$ cat config.mk
export PLATFORM = ihp-sg13g2
export DESIGN_NAME = cdc_slot_scheduler
export DESIGN_NICKNAME = d
export VERILOG_FILES = /design/src/rtl/cdc_sched_pkg.sv /design/src/rtl/cdc_slot_scheduler_rr_arbiter.sv /design/src/rtl/cdc_slot_scheduler.sv
export SDC_FILE = /design/constraint.sdc
export NUM_CORES = 1
export LEC_CHECK = 0
export BUFFER_PORTS_ARGS = -buffer_cell sg13g2_buf_2
export CAP_MARGIN = 40
export CORE_ASPECT_RATIO = 1.25
export CORE_MARGIN = 25
export CORE_UTILIZATION = 46
export CTS_CLUSTER_SIZE = 8
export DETAILED_ROUTE_END_ITERATION = 6
export GPL_ROUTABILITY_DRIVEN = 1
export GPL_TIMING_DRIVEN = 0
export PLACE_DENSITY = 0.88
export SYNTH_ARGS = -nofsm -noshare
export SYNTH_HDL_FRONTEND = slang
export SYNTH_SLANG_ARGS = --single-unit
$ cat constraint.sdc
create_clock -name clk -period 0.8 [get_ports clk]
set_input_delay 0.04 -clock clk [delete_from_list [all_inputs] [get_ports clk]]
set_output_delay 0.04 -clock clk [all_outputs]
set_load 0.05 [all_outputs]
$ cat src/rtl/cdc_sched_pkg.sv
// cdc_sched_pkg: shared types and constants for the fast-to-slow slot scheduler.
// Holds the FSM state encoding and the idle-slot counter width.
package cdc_sched_pkg;

  typedef enum logic [1:0] {
    IDLE = 2'd0,
    ARB  = 2'd1,
    LOAD = 2'd2,
    HOLD = 2'd3
  } state_t;

  localparam int IDLE_CNT_W = 16;

  function automatic logic [IDLE_CNT_W-1:0] sat_inc(
    input logic [IDLE_CNT_W-1:0] v
  );
    return (v == '1) ? v : v + 1'b1;
  endfunction

endpackage

$ cat src/rtl/cdc_slot_scheduler_rr_arbiter.sv
// rr_arbiter: combinational round-robin pick, searching upward from
// last_grant+1 (mod NREQ); reports one-hot grant, its index and any.
module rr_arbiter
  import cdc_sched_pkg::*;
#(
  parameter  int NREQ = 4,
  localparam int IW   = $clog2(NREQ)
) (
  input  logic [NREQ-1:0] req,
  input  logic [IW-1:0]   last_grant,
  output logic [NREQ-1:0] grant,
  output logic [IW-1:0]   grant_idx,
  output logic            any
);

  int            idx;
  logic [IW-1:0] k;

  always_comb begin
    grant     = '0;
    grant_idx = '0;
    any       = 1'b0;
    idx       = 0;
    k         = '0;
    for (int i = 1; i <= NREQ; i++) begin
      idx = (int'(last_grant) + i) % NREQ;
      k   = IW'(idx);
      if (!any && req[k]) begin
        any       = 1'b1;
        grant[k]  = 1'b1;
        grant_idx = k;
      end
    end
  end

endmodule

$ cat src/rtl/cdc_slot_scheduler.sv
// cdc_slot_scheduler: one fast-to-slow hold register shared round-robin,
// reloaded just after a slow falling edge. Option: CDC_SCHED_IDLE_CNT_EN.
module cdc_slot_scheduler
  import cdc_sched_pkg::*;
#(
  parameter  int W           = 12,
  parameter  int NREQ        = 4,
  parameter  int SYNC_STAGES = 2,
  localparam int IW          = $clog2(NREQ)
) (
  input  logic              clk,
  input  logic              rst_n,
  input  logic              slow_clk,
  input  logic [NREQ-1:0]   req_valid,
  input  logic [NREQ*W-1:0] req_data,
  output logic [NREQ-1:0]   req_ready,
  output logic [W-1:0]      xfer_data,
  output logic [IW-1:0]     xfer_id,
`ifdef CDC_SCHED_IDLE_CNT_EN
  output logic              xfer_strobe,
  output logic [IDLE_CNT_W-1:0] idle_cnt
`else
  output logic              xfer_strobe
`endif
);

  logic [SYNC_STAGES-1:0] sync_q;
  logic                   s_sync;
  logic                   s_prev;
  logic                   fall;
  logic                   rise;

  assign s_sync = sync_q[SYNC_STAGES-1];
  assign fall   = s_prev & ~s_sync;
  assign rise   = ~s_prev & s_sync;

  // Chain clears to 0 so reset never fabricates a falling edge.
  always_ff @(posedge clk) begin
    if (!rst_n) begin
      sync_q <= '0;
      s_prev <= 1'b0;
    end else begin
      sync_q <= {sync_q[SYNC_STAGES-2:0], slow_clk};
      s_prev <= s_sync;
    end
  end

  logic [W-1:0] words [NREQ];

  for (genvar g = 0; g < NREQ; g++) begin : g_words
    assign words[g] = req_data[g*W +: W];
  end

  logic [IW-1:0]   last_grant;
  logic [NREQ-1:0] arb_grant;
  logic [IW-1:0]   arb_idx;
  logic            arb_any;

  rr_arbiter #(
    .NREQ(NREQ)
  ) u_arb (
    .req       (req_valid),
    .last_grant(last_grant),
    .grant     (arb_grant),
    .grant_idx (arb_idx),
    .any       (arb_any)
  );

  state_t          state;
  state_t          state_nx;
  logic [IW-1:0]   win_q;
  logic [NREQ-1:0] win_oh_q;

  always_comb begin
    state_nx = state;
    unique case (state)
      IDLE: if (fall) state_nx = ARB;
      ARB:  state_nx = arb_any ? LOAD : HOLD;
      LOAD: state_nx = HOLD;
      HOLD: if (rise) state_nx = IDLE;
      default: state_nx = IDLE;
    endcase
  end

  always_comb begin
    req_ready = '0;
    if (state == LOAD) req_ready = win_oh_q;
  end

  always_ff @(posedge clk) begin
    if (!rst_n) begin
      state       <= IDLE;
      win_q       <= '0;
      win_oh_q    <= '0;
      last_grant  <= IW'(NREQ - 1);
      xfer_data   <= '0;
      xfer_id     <= '0;
      xfer_strobe <= 1'b0;
    end else begin
      state       <= state_nx;
      xfer_strobe <= (state == LOAD);
      if (state == ARB) begin
        win_q    <= arb_idx;
        win_oh_q <= arb_grant;
      end
      if (state == LOAD) begin
        xfer_data  <= words[win_q];
        xfer_id    <= win_q;
        last_grant <= win_q;
      end
    end
  end

`ifdef CDC_SCHED_IDLE_CNT_EN
  always_ff @(posedge clk) begin
    if (!rst_n) begin
      idle_cnt <= '0;
    end else if (state == ARB && !arb_any) begin
      idle_cnt <= sat_inc(idle_cnt);
    end
  end
`endif

endmodule
==> results.sh <==
export IMPL_outcome="finished, violations left"
export IMPL_period_needed_ns=1.05
export IMPL_grt_pass1_wl_mm=12.7
export IMPL_clock_fmax_mhz=956
export IMPL_vias_per_cell=5.63
export IMPL_gp_congestion=0.568
export IMPL_yosys_area_top_type="dfrbpq_1"
export IMPL_critPathMostFrequentCell="buf_16"
export IMPL_arrival_ns=1.01
export IMPL_portBuffers=71
export IMPL_synth_top_cells_by_area="dfrbpq_1 43%, mux4_1 14%, nand2_1 6.8%"
export IMPL_hp_start="rst_n"
export IMPL_synth_compound_gate_area_share=0.121
export IMPL_reg2reg_to="xfer_data[11]$_SDFFE_PN0P_"
export IMPL_num_antenna_cells=0
export IMPL_grt_antenna_before_repair=0
export IMPL_synthFlopType="dfrbpq_1"
export IMPL_slew_headroom=0.909
export IMPL_yosys_warnings=1
export IMPL_leakage_nw=170
export IMPL_violations="setup timing"
export IMPL_fin_nets=359
export IMPL_tightest_slew_ns=0.229
export IMPL_finalWorstSetupSlack_ns=-0.246
export IMPL_clockBufferDepth=2
export IMPL_cp_top_family="buffers and inverters"
export IMPL_die_width_um=124
export IMPL_cts_sinks=28
export IMPL_min_to="win_q[0]$_SDFFE_PN0P_"
export IMPL_peakVddDrop_mv=5.52
export IMPL_hold_violations=0
export IMPL_wl_mm=8.99
export IMPL_stdcell_count=302
export IMPL_cp_end_kind="output port"
export IMPL_gr_total_overflow=0
export IMPL_grt_pass1_vias=1671
export IMPL_num_rows=24
export IMPL_synth_seq_cells=28
export IMPL_taps=0
export IMPL_cts_root_buf="buf_4"
export IMPL_cts_clk_slew_worst_paths_ns=0.05
export IMPL_grt_use_total=0.0670
export IMPL_grt_max_degree=9
export IMPL_critical_path_class="flop to output port"
export IMPL_dp_cells=277
export IMPL_seq_area_frac_synth=0.431
export IMPL_timing_final_crit_share=1.31
export IMPL_synthSimpleGateAreaFrac=0.203
export IMPL_synth_xor_area_frac=0
export IMPL_areaGrowthSynthToFinish_pct=49.3
export IMPL_die_y_um=143
export IMPL_drv_cap=0
export IMPL_netlist_top_cells_count="30 x nand2_1, 28 x dfrbpq_1, 19 x a21oi_1"
export IMPL_yosysMostFrequentCell="nand2_1"
export IMPL_hpwl_mm=6.57
export IMPL_critPathBufInv=4
export IMPL_regToRegSetupSlack_ns=-0.23
export IMPL_syn_area_mm2=0.00318
export IMPL_fin_tns_setup_ns=-2.99
export IMPL_htreeDepth=2
export IMPL_clock_skew_ns=0.00479
export IMPL_cp_cell_sequence="nor2b_2 -> buf_16 -> buf_16 -> buf_16 -> and2_1 -> buf_8"
export IMPL_start_util=0.474
export IMPL_vias=1701
export IMPL_crit_required_ns=0.76
export IMPL_reg2reg_depth=8
export IMPL_powerDensity_mw_per_mm2=780
export IMPL_synthCells=168
export IMPL_crit_fanout=6
export IMPL_rsz0062_at_grt="true"
export IMPL_timing_rr_start="state[1]$_SDFFE_PN0P_"
export IMPL_synth_comb_area_leader="simple AND/OR/NAND/NOR gates"
export IMPL_drtIter0Drc=232
export IMPL_ios=74
export IMPL_synth_distinct_cells=27
export IMPL_max_stage_delay_ns=0.20
export IMPL_synthMuxAreaShare=0.149
export IMPL_core_mm2=0.00671
export IMPL_crit_slowest_cell="dfrbpq_2"
export IMPL_insertion_delay_ns=0.20
export IMPL_hold_depth=3
export IMPL_syn_avg_cell_area_um2=18.9
export IMPL_avgRoutedWirePerCell_um=29.8
export IMPL_yosys_area_top_type_share=0.431
export IMPL_drc=0
export IMPL_hold_class="input pin to flop"
export IMPL_antenna_left=0
export IMPL_die_area_mm2=0.0178
export IMPL_tritoncts="done"
export IMPL_drive_gt1_frac=0.470
export IMPL_firstDrtPassIters=4
export IMPL_maxSlewViolCount=0
export IMPL_drv_fanout=0
export IMPL_cts_buffers=5
export IMPL_setup_violations=29
export IMPL_crit_path_start_kind="flop"
timing repair:
item | CTS | global route
hold buffers | 1 | 0
setup endpoints to repair | 28 | 29
resized for setup | 37 | 32
hold endpoints to repair | 1 | 0
setup buffers | 11 | 10
pin swaps | 4 | 12
flip-flops by register name (all words and copies together), names as in the netlist:
register     cells
last_grant       2
s_prev           1
state            2
sync_q           2
win_oh_q         4
win_q            2
xfer_data       12
xfer_id          2
xfer_strobe      1
cell usage in the layout, fill, tap and decap left out, drive strengths merged, types with 5 or more instances in the layout:
| master | instances |
|---|---|
| a21oi | 27 |
| and2 | 9 |
| buf | 119 |
| dfrbpq | 28 |
| mux4 | 12 |
| nand2 | 38 |
| nand3 | 5 |
| nor2b | 7 |
| o21ai | 8 |
| tiehi | 28 |
power by group:
group          switching, mW  internal [mW]  total, mW
clock                  0.311          0.232      0.543
sequential            0.0453           2.01       2.05
combinational          0.478          0.632       1.11
total                  0.834           2.87       3.70
routing by layer:
metal   share of wire  routed length, um  global-route usage
Metal3           0.34               3080              0.0799
Metal5              0                  0                   0
Metal4          0.035                311             0.00162
Metal2           0.62               5600               0.205
cells by family after synthesis:
kind of cell           Yosys count
other                            1
muxes                           13
and+or+nand+nor                 73
DFF                             28
buffers and inverters           16
AOI/OAI and AO/OA               37
area by class of cell:
cell class	instances	area (um^2)
clock buffer	5	72.6
sequential	28	1380
tie	28	203
multi-input combinational	123	1570
fill	294	1960
buffer	11	256
inverter	3	16.3
timing repair buffer	104	1260
per-stage QoR:
step           hold WS (ns)  power, mW  setup slack [ns]  instance area (um^2)  utilization
2_1_floorplan         0.131       2.65           -0.0165                  3380            -
3_3_place_gp          0.195       2.84           -0.0794                  4020        0.600
4_1_cts             0.00587       3.58            -0.239                  4540        0.677
6_report             0.0108       3.70            -0.246                  4750        0.708
5_1_grt              0.0213       3.83            -0.311                  4750        0.708
3_5_place_dp          0.198       2.89            -0.559                  4100        0.611
worst register-to-register path, stage delays in order, from the launching register on:
cell and delay (ns):
dfrbpq_2 0.20, nor2b_2 0.16, buf_16 0.11, buf_16 0.06, buf_16 0.06, buf_1 0.10
buf_16 0.09, nand2_2 0.05, a21oi_2 0.06
worst max path at each step:
stage	startpoint	to	cells after the start
2_1_floorplan	state[1]$_SDFFE_PN0P_	req_ready[0]	4
3_3_place_gp	state[1]$_SDFFE_PN0P_	req_ready[1]	5
3_5_place_dp	state[1]$_SDFFE_PN0P_	req_ready[2]	7
4_1_cts	state[1]$_SDFFE_PN0P_	req_ready[2]	7
5_1_grt	state[1]$_SDFFE_PN0P_	req_ready[0]	6
6_report	state[1]$_SDFFE_PN0P_	req_ready[0]	6
No activity file was read; power rests on OpenSTA's default activity.
